==> src/rtl/ramz_reader.sv <==
// ramz_reader: burst read engine for ramz port B.
// Sequential reads, 2-deep latency pipe, 4-entry stream buffer.
module ramz_reader #(
  parameter int ADDR_W = 7,
  parameter int DATA_W = 32,
  parameter int LEN_W  = 8
) (
  input  logic              clk,
  input  logic              rst,
  input  logic              start,
  input  logic [ADDR_W-1:0] start_addr,
  input  logic [LEN_W-1:0]  len,
  output logic              busy,
  output logic              done,
  output logic [ADDR_W-1:0] ram_addr,
  input  logic [DATA_W-1:0] ram_dout,
  output logic [DATA_W-1:0] m_data,
  output logic              m_valid,
  input  logic              m_ready,
  output logic              m_last
);

  typedef enum logic [1:0] {
    IDLE,
    RUN,
    DRAIN
  } state_t;

  localparam logic [LEN_W-1:0] MAX_LEN = LEN_W'(1 << ADDR_W);

  state_t            state;
  logic [LEN_W-1:0]  rem;
  logic              v1;
  logic              t1;
  logic              v2;
  logic              t2;
  logic [DATA_W-1:0] buf_data [4];
  logic              buf_last [4];
  logic [1:0]        rd_ptr;
  logic [1:0]        wr_ptr;
  logic [2:0]        occ;

  logic [LEN_W-1:0]  len_c;
  logic [2:0]        total;
  logic              room;
  logic              push;
  logic              pop;

  // v1: address on ram_addr is a live read; v2: ram_dout is live
  assign push    = v2;
  assign m_valid = (occ != 3'd0);
  assign pop     = m_valid & m_ready;
  assign m_data  = buf_data[rd_ptr];
  assign m_last  = m_valid & buf_last[rd_ptr];
  assign len_c   = (len > MAX_LEN) ? MAX_LEN : len;
  assign total   = occ + {2'b0, v1} + {2'b0, v2};
  assign room    = (total < 3'd4);

  always_ff @(posedge clk) begin
    if (rst) begin
      state    <= IDLE;
      rem      <= '0;
      busy     <= 1'b0;
      done     <= 1'b0;
      ram_addr <= '0;
      v1       <= 1'b0;
      t1       <= 1'b0;
      v2       <= 1'b0;
      t2       <= 1'b0;
      rd_ptr   <= '0;
      wr_ptr   <= '0;
      occ      <= '0;
      for (int i = 0; i < 4; i++) begin
        buf_data[i] <= '0;
        buf_last[i] <= 1'b0;
      end
    end else begin
      done <= 1'b0;
      v1   <= 1'b0;
      t1   <= 1'b0;
      v2   <= v1;
      t2   <= t1;
      if (push) begin
        buf_data[wr_ptr] <= ram_dout;
        buf_last[wr_ptr] <= t2;
        wr_ptr           <= wr_ptr + 2'd1;
      end
      if (pop) begin
        rd_ptr <= rd_ptr + 2'd1;
      end
      occ <= occ + {2'b0, push} - {2'b0, pop};
      unique case (state)
        IDLE: begin
          if (start) begin
            if (len == '0) begin
              done <= 1'b1;
            end else begin
              ram_addr <= start_addr;
              v1       <= 1'b1;
              t1       <= (len_c == LEN_W'(1));
              rem      <= len_c - LEN_W'(1);
              busy     <= 1'b1;
              state    <= (len_c == LEN_W'(1)) ? DRAIN : RUN;
            end
          end
        end
        RUN: begin
          if (room) begin
            ram_addr <= ram_addr + ADDR_W'(1);
            v1       <= 1'b1;
            t1       <= (rem == LEN_W'(1));
            rem      <= rem - LEN_W'(1);
            if (rem == LEN_W'(1)) begin
              state <= DRAIN;
            end
          end
        end
        DRAIN: begin
          if (pop && m_last) begin
            state <= IDLE;
            busy  <= 1'b0;
            done  <= 1'b1;
          end
        end
        default: state <= IDLE;
      endcase
    end
  end

endmodule

==> config.mk <==
export PLATFORM = ihp-sg13g2
export DESIGN_NAME = ramz_reader
export DESIGN_NICKNAME = d
export VERILOG_FILES = /design/src/rtl/ramz_reader.sv
export SDC_FILE = /design/constraint.sdc
export NUM_CORES = 1
export LEC_CHECK = 0
export BUFFER_PORTS_ARGS = -buffer_cell sg13g2_buf_4
export CELL_PAD_IN_SITES_DETAIL_PLACEMENT = 1
export CELL_PAD_IN_SITES_GLOBAL_PLACEMENT = 2
export CORE_MARGIN = 30
export CORE_UTILIZATION = 36
export DETAILED_ROUTE_END_ITERATION = 12
export PLACE_DENSITY = 0.86
export REMOVE_ABC_BUFFERS = 1
export SYNTH_ARGS = -nofsm -noshare
export SYNTH_HDL_FRONTEND = slang
export SYNTH_SLANG_ARGS = --single-unit
==> constraint.sdc <==
create_clock -name clk -period 1.4 [get_ports clk]
set_clock_uncertainty 0.2 [all_clocks]
set_input_delay 0.07 -clock clk [delete_from_list [all_inputs] [get_ports clk]]
set_output_delay 0.07 -clock clk [all_outputs]
set_load 0.01 [all_outputs]
### Word level (Yosys, flattened, before mapping)

Memories as Yosys holds them, arrays and structs flattened. A register that Yosys moved wholly into a read port is not among the register bits.
Index checks and enable logic that the tools add are counted.

* register bits after elaboration: 30
* latch bits: 0
* RAM bits: 132
* bits in read-only memories: 0
* input bits: 51
* output and inout bits: 43
* logic and storage cells: 94
* memories kept: 2

Memories
* buf_data: depth 4, width 32, rd ports 1, clocked after Yosys merged registers in 1, write ports 4, line 37 `logic [DATA_W-1:0] buf_data [4];`
* buf_last: depth 4, width 1, rd ports 1, clocked after Yosys merged registers in 1, write ports 4, line 38 `logic buf_last [4];`

* $add $sub $neg: 9
* $mul: 0
* divide/modulo/power cells: 0
* order comparisons: 2
* equality and inequality tests: 9
* shift operators: 0
* multiplexer cells: 47
* bitwise gates (word level): 2
* reductions and logical operators: 11

Operator list (count)
* $mux W32: 1
* $mux W8: 4
* $reduce_or A32 Y1: 1
* $mux W2: 12
* $mux W7: 3
* $mux W1: 20
* $eq A8 B1 Y1 const B: 2
* $pmux W8 S2: 1
* $sub A8 B1 Y8 const B: 2
* $pmux W7 S2: 1
* $ne A2 B2 Y1 const B: 5
* $add A3 B1 Y3: 3
* $gt A8 B8 Y1 const B: 1
* $logic_not A8 Y1: 1
* $pmux W1 S2: 4
* $reduce_and A4 Y1: 2
* $add A7 B1 Y7 const B: 1
* $pmux W2 S3: 1
* $reduce_and A5 Y1: 1
* $add A2 B1 Y2 const B: 2
* $reduce_bool A2 Y1: 2
* $lt A3 B3 Y1 const B: 1
* $reduce_bool A3 Y1: 1
* $sub A3 B1 Y3: 1
* other kinds (6): 7

### Logic depth before layout (Yosys ltp)

Gate-level depths: netlist of run 1.

* depth after elaboration: 7
* gate-level depth with buffers: 10
* depth with buffers taken out: 6

### Worst setup path before layout of run 1

OpenSTA, ideal clock, no wires.

* kind: reg2reg
* start: register occ[0]
* end: register rem[1]
* library setup time: 0.128 ns
* arrival: 1.033 ns
* data required time: 1.072 ns
* path slack: 0.040 ns
* cell stages (with the launch flop): 9
* buffers on the path: 2
* clock period less this slack: 1.360 ns
* cells stage by stage: dfrbpq_1 > buf_4 > o21ai_1 > a21oi_2 > mux2_2 > and2_2 > buf_8 > or3_2 > a21oi_1

* longest elaborated chain between the ends: 5

Ends and longest elaborated chain
* start: declaration: line 41 `logic [2:0] occ;`
* start signal: assignment: line 91 `occ <= occ + {2'b0, push} - {2'b0, pop};`
* $add A3 B1 Y3 (2 in series): line 56 `assign total = occ + {2'b0, v1} + {2'b0, v2};`
* $lt A3 B3 Y1: line 57 `assign room = (total < 3'd4);`
* $ne A2 B2 Y1 (no line)
* $reduce_and A4 Y1 (no line)
* end signal: assignment: line 101 `rem <= len_c - LEN_W'(1);`
* end signal: assignment: line 112 `rem <= rem - LEN_W'(1);`
* end: declaration: line 32 `logic [LEN_W-1:0] rem;`

No other way between the ends.
A chain may end at the register's enable or synchronous reset.

==> run_results.csv, run 1 <==
group,metric,value,unit
grt,grt_pass1_vias,7298,
placement,portBuffers,93,
synthesis,ys.flop_type,"dfrbpq_1",
floorplan,fp.dieW,262,um
synthesis,yosysSeqAreaShare,0.547,
pwr,switchingPower,2.41,mW
clocking,cts_num_sinks,164,
grt,overflow,0,
synthesis,avgSynthCellArea,18.0,um^2
run_status,status,"complete, but fails checks",
pwr,leakage,1280,nW
layout,final_common_cell,"nand2_1",
synthesis,yosys_warnings,1,
floorplan,initial_utilization,0.364,
timing,timing.hold.ws,0.0489,ns
clocking,cts_root_buffer,"buf_8",
clocking,insertion_delay,0.38,ns
pwr,sw_frac_of_total,0.175,
worst_setup_path,critical_path_required,1.13,ns
floorplan,rows,53,
placement,pre_cts_ws,-0.0365,ns
clocking,htreeDepth,5,
timing,maxSlewHeadroom,0.896,
timing,clock.fmax,713,MHz
routing,drc,0,
routing,route.metal3.wl,14.0,mm
clocking,cts_inserted_buffers,49,
worst_setup_path,critical_path_class,"flip-flop to output port",
clocking,path_clk_slew,0.03,ns
timing,min_period,1.40,ns
floorplan,n_tap_cell,0,
layout,diodes,0,
routing,vias,6656,
min_path,hold_depth,4,
layout,final_nets,1282,
pwr,pwr-share-seq,0.485,
worst_setup_path,worstPathCellList,"buf_16 > buf_16 > mux4_1 > buf_4",
worst_setup_path,cpLargestDelayFamily,"buffers and inverters",
worst_setup_path,critPathMaxStageDelay,0.25,ns
routing,wl_metal2,18.7,mm
pwr,peakVddDrop,26.1,mV
routing,first_pass_iters,4,
synthesis,syn_area,14700,um^2
floorplan,die_h,262,um
routing,wl_metal4,263,um
timing,slew_viol_final,0,
placement,gp_congestion,0.523,
routing,routed_wl,33.0,mm
floorplan,die-area,68700,um^2
worst_setup_path,path_depth,4,
timing,worst_pin_slew,0.260,ns
pwr,clkPwrFrac,0.362,
synthesis,synthMuxAreaShare,0.0921,
min_path,hp-class,"input port to flip-flop",
timing,setup_violations,2,
grt,grt_pass1_wl,50.7,mm
layout,layout_common_cells,"173 x nand2_1, 164 x tiehi, 158 x dfrbpq_1, 120 x o21ai_1, 104 x buf_4",
layout,drive_above_1_share,0.196,
synthesis,synth_xor_area_frac,0.0109,
synthesis,synthCells,817,
grt,grt_max_degree,17,
clocking,clk_path_buf_depth,3,
timing,drv_fanout,1,
timing,layout_setup_ws,-0.00268,ns
timing,finalHoldViolCount,0,
timing,period_share,1.00,
worst_setup_path,crit_path_end_kind,"output port",
job,cap_violations,0,
clocking,cts_tree,"built",
floorplan,core,40400,um^2
worst_setup_path,r2r_setup_slack,0.03,ns
worst_setup_path,critPathLaunchType,"flip-flop",
worst_setup_path,path_buf_inv,3,
synthesis,synth_cell_type_count,41,
worst_setup_path,slowest_stage,"mux4_1",
worst_setup_path,reg2regPathDepth,6,
pwr,combPwrFrac,0.153,
worst_setup_path,arrival,1.13,ns
placement,dpl.hpwl,24.7,mm
routing,routedWlPerCell,26.8,um
synthesis,ys_ff_latch,164,
floorplan,io_pins,94,
routing,ant_nets,0,
synthesis,synth-simple-area-share,0.165,
routing,viasPerCell,5.40,
pwr,pwr_density_cell,668,nW/um^2
worst_setup_path,critical_path.most_common_cell,"buf_16",
run_status,violations,"fanout limit, setup timing",
timing,grt_setup_unrepaired,"true",
worst_setup_path,path_max_fanout,6,
routing,drtIter0Drc,267,
pwr,power.internal,11.3,mW
grt,antenna_found_initial,0,
synthesis,synth_comb_area_leader,"simple AND/OR/NAND/NOR gates",
grt,track_usage,0.0632,
synthesis,synth-compound-area-share,0.124,
layout,syn_to_final_growth,39.9,%
[sequential cells by signal, summed over array words and instances, names as in the netlist, 2 cells and up, named ones only]
register  count
buf_data    128
buf_last      4
occ           3
ram_addr      7
rd_ptr        2
rem           8
state         2
wr_ptr        2
[tightest hold or removal path: cells and delay by family]
family | cells | cell delay, ns
simple gates | 1 | 0.04
buf+inv | 2 | 0.45
compound gates | 1 | 0.04
[power groups by stage]
| stage | clock (mW) | combinational, mW | sequential (mW) |
|---|---|---|---|
| after global routing | 5.25 | 2.23 | 6.68 |
| after global placement | 0 | 1.75 | 6.70 |
| final | 4.98 | 2.10 | 6.67 |
| after floorplan | 0 | 1.14 | 6.83 |
| after CTS | 5.04 | 2.03 | 6.66 |
| after detailed placement | 0 | 1.76 | 6.70 |
[cell type report]
type,instances,area (um^2)
Clock inverter,4,21.8
Sequential cell,164,8050
Tie cell,164,1190
Multi-Input combinational cell,537,5850
Timing Repair Buffer,267,3680
Inverter,48,263
Clock buffer,49,1500
Fill cell,2602,19800
[cells in the mapped netlist (2+ instances only)]
cell,count,area [um^2]
a21o_1,2,25.4
a21oi_2,4,58.1
xnor2_1,5,72.6
nand4_1,2,21.8
mux2_1,2,36.3
o21ai_1,120,1090
mux4_1,33,1260
a22oi_1,36,391
nand3_1,7,63.5
dfrbpq_1,164,8030
a221oi_1,4,58.1
and2_1,10,90.7
buf_4,5,72.6
nand3b_1,2,25.4
buf_2,16,145
buf_1,43,312
buf_8,2,47.2
nand2b_1,42,381
inv_1,48,261
xor2_1,6,87.1
nor3_1,16,145
mux2_2,3,59.9
nand2_1,177,1280
nor4_1,4,43.5
a21oi_1,23,209
or2_2,2,21.8
nor2b_1,7,63.5
nor2_1,19,138
[per-stage QoR]
stage / instances / cell area [um^2] / TNS, ns / total power, mW / util
after floorplan: 913 / 15300 / -95.42 / 7.97 / -
after global placement: 1111 / 17600 / 0 / 8.45 / 0.436
after detailed placement: 1111 / 17600 / -0.426 / 8.47 / 0.436
after CTS: 1222 / 20300 / -0.266 / 13.7 / 0.502
after global routing: 1233 / 20600 / -3.14 / 14.2 / 0.509
final: 1233 / 20600 / -0.00375 / 13.7 / 0.509
[path summary, 6_finish.rpt]
kind,from,endpoint
setup / recovery,flip-flop,m_data[14]
hold / removal,ram_dout[29],buf_data[2][29]$_SDFFCE_PN0P_
setup reg to reg,state[0]$_SDFFE_PP0P_,rem[3]$_SDFFE_PP0P_
hold reg to reg,t1$_SDFF_PP0_,t2$_SDFF_PP0_
[what timing repair did]
| action | 4_1_cts | 5_1_grt |
|---|---|---|
| pin swaps | 1 | 19 |
| setup buffers | 3 | 12 |
| endpoints found under the hold margin | 155 | 0 |
| gates resized for setup | 30 | 34 |
| setup endpoints to repair | 81 | 155 |
| hold buffers | 55 | 0 |
[cell families (layout without fill, tap and decap cells)]
kind of cell | count (synthesis) | after routing
mux | 38 | 38
buf+inv | 115 | 368
other cells | 1 | 164
simple gates | 299 | 299
xor+xnor | 11 | 11
flops | 164 | 164
compound gates | 189 | 189
[routing by layer]
layer | up-vias | GRT usage | share of wire
Metal1 | 3627 | - | -
Metal2 | 2968 | 0.161 | 0.57
Metal3 | 61 | 0.0988 | 0.42
Metal4 | 0 | 0 | 0.0080
Metal5 | - | 0 | 0
(Power assumes the default switching activity.)
==> inputs of run 2 (changes only) <==
ABC_AREA = 1   (was unset)
BUFFER_PORTS_ARGS = -buffer_cell sg13g2_buf_2   (was -buffer_cell sg13g2_buf_4)
CORE_UTILIZATION = 35   (was 36)
PLACE_DENSITY = 0.88   (was 0.86)
SLEW_MARGIN = 20   (was unset)
==> run_results.csv, run 2 <==
group,metric,value,unit
timing,period_share,1.04,
synthesis,syn_area,14500,um^2
placement,place_inst,1244,
run_status,status,"complete, but fails checks",
synthesis,ys_ff_latch,164,
worst_setup_path,critPathLaunchType,"flip-flop",
min_path,hp-class,"flip-flop to flip-flop",
layout,final_nets,1415,
pwr,pwr_density_cell,698,nW/um^2
clocking,cts_num_sinks,164,
layout,top_register,"buf_data",
timing,clock.fmax,690,MHz
floorplan,initial_utilization,0.356,
worst_setup_path,r2r_setup_slack,0.03,ns
routing,drc,0,
placement,dpl.hpwl,26.5,mm
timing,maxSlewHeadroom,0.887,
grt,track_usage,0.0686,
placement,portBuffers,93,
synthesis,synth_common_cells,"257 x nand2_1, 164 x dfrbpq_1, 149 x o21ai_1",
synthesis,synth_cell_type_count,29,
pwr,peakVddDrop,22.5,mV
floorplan,die_h,264,um
grt,antenna_found_initial,0,
worst_setup_path,crit_path_end_kind,"output port",
worst_setup_path,critical_path_class,"flip-flop to output port",
floorplan,core,40700,um^2
layout,register_area,8040,um^2
timing,grt_setup_unrepaired,"true",
synthesis,synth.area.top_cells,"dfrbpq_1 55%, nand2_1 13%, o21ai_1 9.3%",
layout,diodes,0,
layout,final_common_cell,"nand2_1",
layout,largest_reg_flops,128,
timing,slew_viol_final,0,
grt,grt_pass1_wl,55.8,mm
grt,grt_pass1_vias,8267,
clocking,cts_root_buffer,"buf_8",
worst_setup_path,critical_path_required,1.13,ns
clocking,insertion_delay,0.37,ns
placement,gp_congestion,0.506,
timing,layout_setup_ws,-0.0490,ns
synthesis,yosys.area.top_type,"dfrbpq_1",
worst_setup_path,worst_r2r_endpoint,"state[0]$_SDFFE_PP0P_",
layout,drive_above_1_share,0.234,
timing,drv_fanout,1,
layout,reg_top3,"buf_data (128), rem (8), ram_addr (7)",
clocking,cts_inserted_buffers,49,
routing,vias,7399,
routing,drtIter0Drc,218,
synthesis,yosys_warnings,1,
run_status,violations,"fanout limit, setup timing",
job,cap_violations,0,
min_path,hold_depth,1,
grt,overflow,0,
synthesis,ys.flop_type,"dfrbpq_1",
routing,viasPerCell,5.42,
clocking,path_clk_slew,0.03,ns
worst_setup_path,path_max_fanout,8,
layout,fillCellCount,2792,
routing,routed_wl,35.9,mm
floorplan,rows,53,
floorplan,die-area,69400,um^2
synthesis,netlist.area_leader.share,0.554,
routing,ant_nets,0,
synthesis,synthCells,942,
clocking,clk_path_buf_depth,3,
layout,multiInputGateArea,5820,um^2
pwr,leakage,1270,nW
placement,pre_cts_ws,-0.0273,ns
routing,routedWlPerCell,26.3,um
floorplan,io_pins,94,
floorplan,fp.dieW,264,um
timing,min_period,1.45,ns
clocking,cts_tree,"built",
timing,finalHoldViolCount,0,
clocking,htreeDepth,5,
layout,layout.cells.non_filler,1366,
worst_setup_path,arrival,1.18,ns
layout,layout_common_cells,"224 x nand2_1, 164 x tiehi, 160 x dfrbpq_1, 149 x o21ai_1, 118 x buf_2",
timing,worst_pin_slew,0.284,ns
synthesis,avgSynthCellArea,15.4,um^2
synthesis,yosysSeqAreaShare,0.554,
worst_setup_path,endpoint,"m_data[20]",
layout,syn_to_final_growth,41.1,%
worst_setup_path,reg2regPathDepth,10,
timing,setup_violations,18,
floorplan,n_tap_cell,0,
routing,first_pass_iters,4,
synthesis,synth_most_common_cell,"nand2_1",
grt,grt_max_degree,17,
run 2: changes by cell type in the layout (fill, tap and decap cells not counted), sizes merged, moves of 23 or more:
cell    previous run  this run
mux4              33         0
o21ai            120       149
a21oi             27        89
inv               52        76
nand2            178       271
nand2b            43         2
nor2              19        42
run 2: cells by family (layout without fill, tap and decap cells):
kind of cell           Yosys count  in the layout  synth area share
XOR/XNOR                         9              9           0.00901
other                            1            164          0.000501
AND/OR/NAND/NOR                367            367             0.198
flip-flops                     164            164             0.554
buffers and inverters          128            389            0.0606
AO/OA/AOI/OAI                  273            273             0.177
run 2: how the worst min path moves through the flow:
stage | slack [ns] | end | startpoint
after floorplan | -0.08 | ram_addr[0]$_SDFFE_PP0P_ | rst
after global placement | 0.06 | t2$_SDFF_PP0_ | t1$_SDFF_PP0_
after detailed placement | 0.06 | t2$_SDFF_PP0_ | t1$_SDFF_PP0_
after CTS | 0.07 | t2$_SDFF_PP0_ | t1$_SDFF_PP0_
after global routing | 0.08 | t2$_SDFF_PP0_ | t1$_SDFF_PP0_
final | 0.07 | t2$_SDFF_PP0_ | t1$_SDFF_PP0_
run 2: repair_timing:
| action | 4_1_cts | 5_1_grt |
|---|---|---|
| endpoints found under the hold margin | 158 | 0 |
| setup buffers | 10 | 7 |
| setup endpoints to repair | 49 | 95 |
| pin swaps | 29 | 37 |
| resized for setup | 122 | 48 |
| hold buffers | 53 | 0 |
run 2: report_power, final:
| part | switching [mW] | internal (mW) |
|---|---|---|
| registers | 0.123 | 6.65 |
| clock network | 1.59 | 3.40 |
| logic | 1.29 | 1.22 |
| total | 3.00 | 11.3 |
run 2: critical path, cell delays in order, from the launching register on:
cell and delay (ns):
dfrbpq_2 0.24, inv_4 0.07, buf_16 0.09, buf_16 0.07
buf_16 0.07, nand2_1 0.04, a22oi_1 0.10, buf_2 0.12
run 2: cell type report:
type | instances | share of cell area
multi-input combinational | 649 | 0.284
timing repair buffer | 264 | 0.169
clock buffer | 49 | 0.0735
inverter | 72 | 0.0208
clock inverter | 4 | 0.00106
tie | 164 | 0.0582
sequential | 164 | 0.393
run 2: metal layers:
layer	part of all wire	track usage	vias up	wire length, um
Metal1	-	-	3923	-
Metal2	0.54	0.167	3410	19500
Metal3	0.45	0.112	66	16000
Metal4	0.013	0.000623	0	462
Metal5	0	0	-	0
run 2: stage by stage:
stage	util	setup TNS [ns]	cell area [um^2]	power [mW]	hold WS, ns
detailed placement	0.417	-0.255	17000	8.56	0.0591
global route	0.503	-2.73	20500	14.8	0.0807
finish	0.503	-0.447	20500	14.3	0.0655
CTS	0.496	-1.90	20200	14.2	0.0704
floorplan	-	-35.67	15200	7.71	-0.0801
global placement	0.417	0	17000	8.54	0.0561
==> inputs of run 3 (changes only) <==
--- a/constraint.sdc
+++ b/constraint.sdc
@@ -4,2 +4,2 @@
 set_output_delay 0.07 -clock clk [all_outputs]
-set_load 0.01 [all_outputs]
+set_load 0.005 [all_outputs]
==> run_results.csv, run 3 (synthesized netlist as in run 2, its figures left out) <==
group,metric,value,unit
layout,syn_to_final_growth,43.6,%
grt,grt_max_degree,17,
clocking,insertion_delay,0.37,ns
grt,grt_pass1_vias,8214,
worst_setup_path,arrival,1.21,ns
routing,drtIter0Drc,275,
clocking,htreeDepth,5,
worst_setup_path,crit_path_end_kind,"output port",
layout,layout_common_cells,"210 x nand2_1, 164 x tiehi, 160 x dfrbpq_1, 149 x o21ai_1, 118 x buf_2",
routing,first_pass_iters,4,
timing,grt_setup_unrepaired,"true",
layout,final_nets,1429,
placement,gp_congestion,0.511,
floorplan,die_h,264,um
pwr,combPwrFrac,0.179,
floorplan,fp.dieW,264,um
grt,antenna_found_initial,0,
routing,viasPerCell,5.50,
layout,drive_above_1_share,0.248,
layout,largest_reg_flops,128,
layout,fillCellCount,2755,
timing,min_period,1.48,ns
pwr,power.internal,11.3,mW
timing,setup_violations,27,
floorplan,core,40700,um^2
grt,overflow,0,
timing,maxSlewHeadroom,0.918,
timing,tns,-0.861,ns
clocking,clk_path_buf_depth,3,
layout,multiInputGateArea,5940,um^2
placement,place_inst,1250,
placement,pre_cts_ws,-0.0311,ns
pwr,clkPwrFrac,0.350,
floorplan,io_pins,94,
pwr,pwr-share-seq,0.471,
grt,track_usage,0.0707,
timing,period_share,1.06,
timing,drv_fanout,1,
job,cap_violations,0,
pwr,peakVddDrop,36.0,mV
pwr,power,14.4,mW
layout,final_common_cell,"nand2_1",
placement,portBuffers,93,
pwr,switchingPower,3.04,mW
routing,routedWlPerCell,27.6,um
timing,slew_viol_final,0,
clocking,cts_num_sinks,164,
floorplan,n_tap_cell,0,
worst_setup_path,critical_path_class,"flip-flop to output port",
clocking,cts_inserted_buffers,49,
layout,register_area,8040,um^2
timing,clock.fmax,674,MHz
grt,grt_pass1_wl,57.2,mm
clocking,cts_tree,"built",
pwr,sw_frac_of_total,0.212,
floorplan,rows,53,
run_status,violations,"fanout limit, setup timing",
placement,dpl.hpwl,26.3,mm
routing,vias,7595,
floorplan,die-area,69400,um^2
timing,layout_setup_ws,-0.0837,ns
routing,ant_nets,0,
routing,routed_wl,38.0,mm
layout,reg_top3,"buf_data (128), rem (8), ram_addr (7)",
worst_setup_path,critPathLaunchType,"flip-flop",
clocking,cts_root_buffer,"buf_8",
timing,finalHoldViolCount,0,
pwr,leakage,1250,nW
layout,layout.cells.non_filler,1380,
run_status,status,"complete, but fails checks",
layout,top_register,"buf_data",
pwr,pwr_density_cell,690,nW/um^2
worst_setup_path,critical_path_required,1.13,ns
timing,worst_pin_slew,0.205,ns
routing,drc,0,
worst_setup_path,path_max_fanout,5,
clocking,path_clk_slew,0.03,ns
layout,diodes,0,
floorplan,initial_utilization,0.356,
min_path,hp-class,"input port to flip-flop",
[run 3: worst paths after layout]
path                                    start                    end  slack, ns  depth (start not counted)
worst min register to register  t1$_SDFF_PP0_          t2$_SDFF_PP0_       0.07                          1
worst max register to register      flip-flop  state[0]$_SDFFE_PP0P_       0.06                          9
worst max-delay path                flip-flop             m_data[28]      -0.08                          6
worst min-delay path                   len[1]    rem[2]$_SDFFE_PP0P_       0.05                          8
[run 3: area by class of cell]
cell class / count / share of cell area
clock buffers: 49 / 0.0722
clock inverters: 4 / 0.00105
inverters: 72 / 0.0210
multi-input cells: 649 / 0.285
flip-flops and latches: 164 / 0.386
tie cells: 164 / 0.0572
repair buffers: 278 / 0.177
[run 3: timing repair]
action,in CTS,in global routing
hold buffers,57,0
setup buffers,9,11
pin swaps,25,33
hold endpoints to repair,157,0
endpoints found under the setup margin,38,164
resized for setup,109,77
[run 3: critical path, cell delays in order (launching register included)]
cell	delay (ns)
dfrbpq_2	0.24
buf_8	0.11
buf_16	0.07
buf_2	0.09
a21oi_1	0.08
a22oi_1	0.13
buf_2	0.12
[run 3: power by group through the flow]
stage	clock network, mW	logic, mW	registers, mW
floorplan	0	0.816	6.85
global placement	0	1.70	6.80
detailed placement	0	1.72	6.80
CTS	5.03	2.33	6.76
global route	5.27	2.81	6.78
finish	5.02	2.58	6.77
[run 3: layer usage]
metal   vias to the layer above  track usage  routed length (um)
Metal4                        0    0.0000623                 397
Metal1                     3954            -                   -
Metal2                     3560        0.178               21400
Metal3                       81        0.112               16300
Metal5                        -            0                   0
[run 3: stage by stage]
step,utilization,instance area (um^2),hold slack [ns]
2_1_floorplan,-,15200,-0.0801
6_report,0.512,20800,0.0506
3_3_place_gp,0.420,17100,0.0540
4_1_cts,0.499,20300,0.0352
5_1_grt,0.512,20800,0.0777
3_5_place_dp,0.420,17100,0.0584
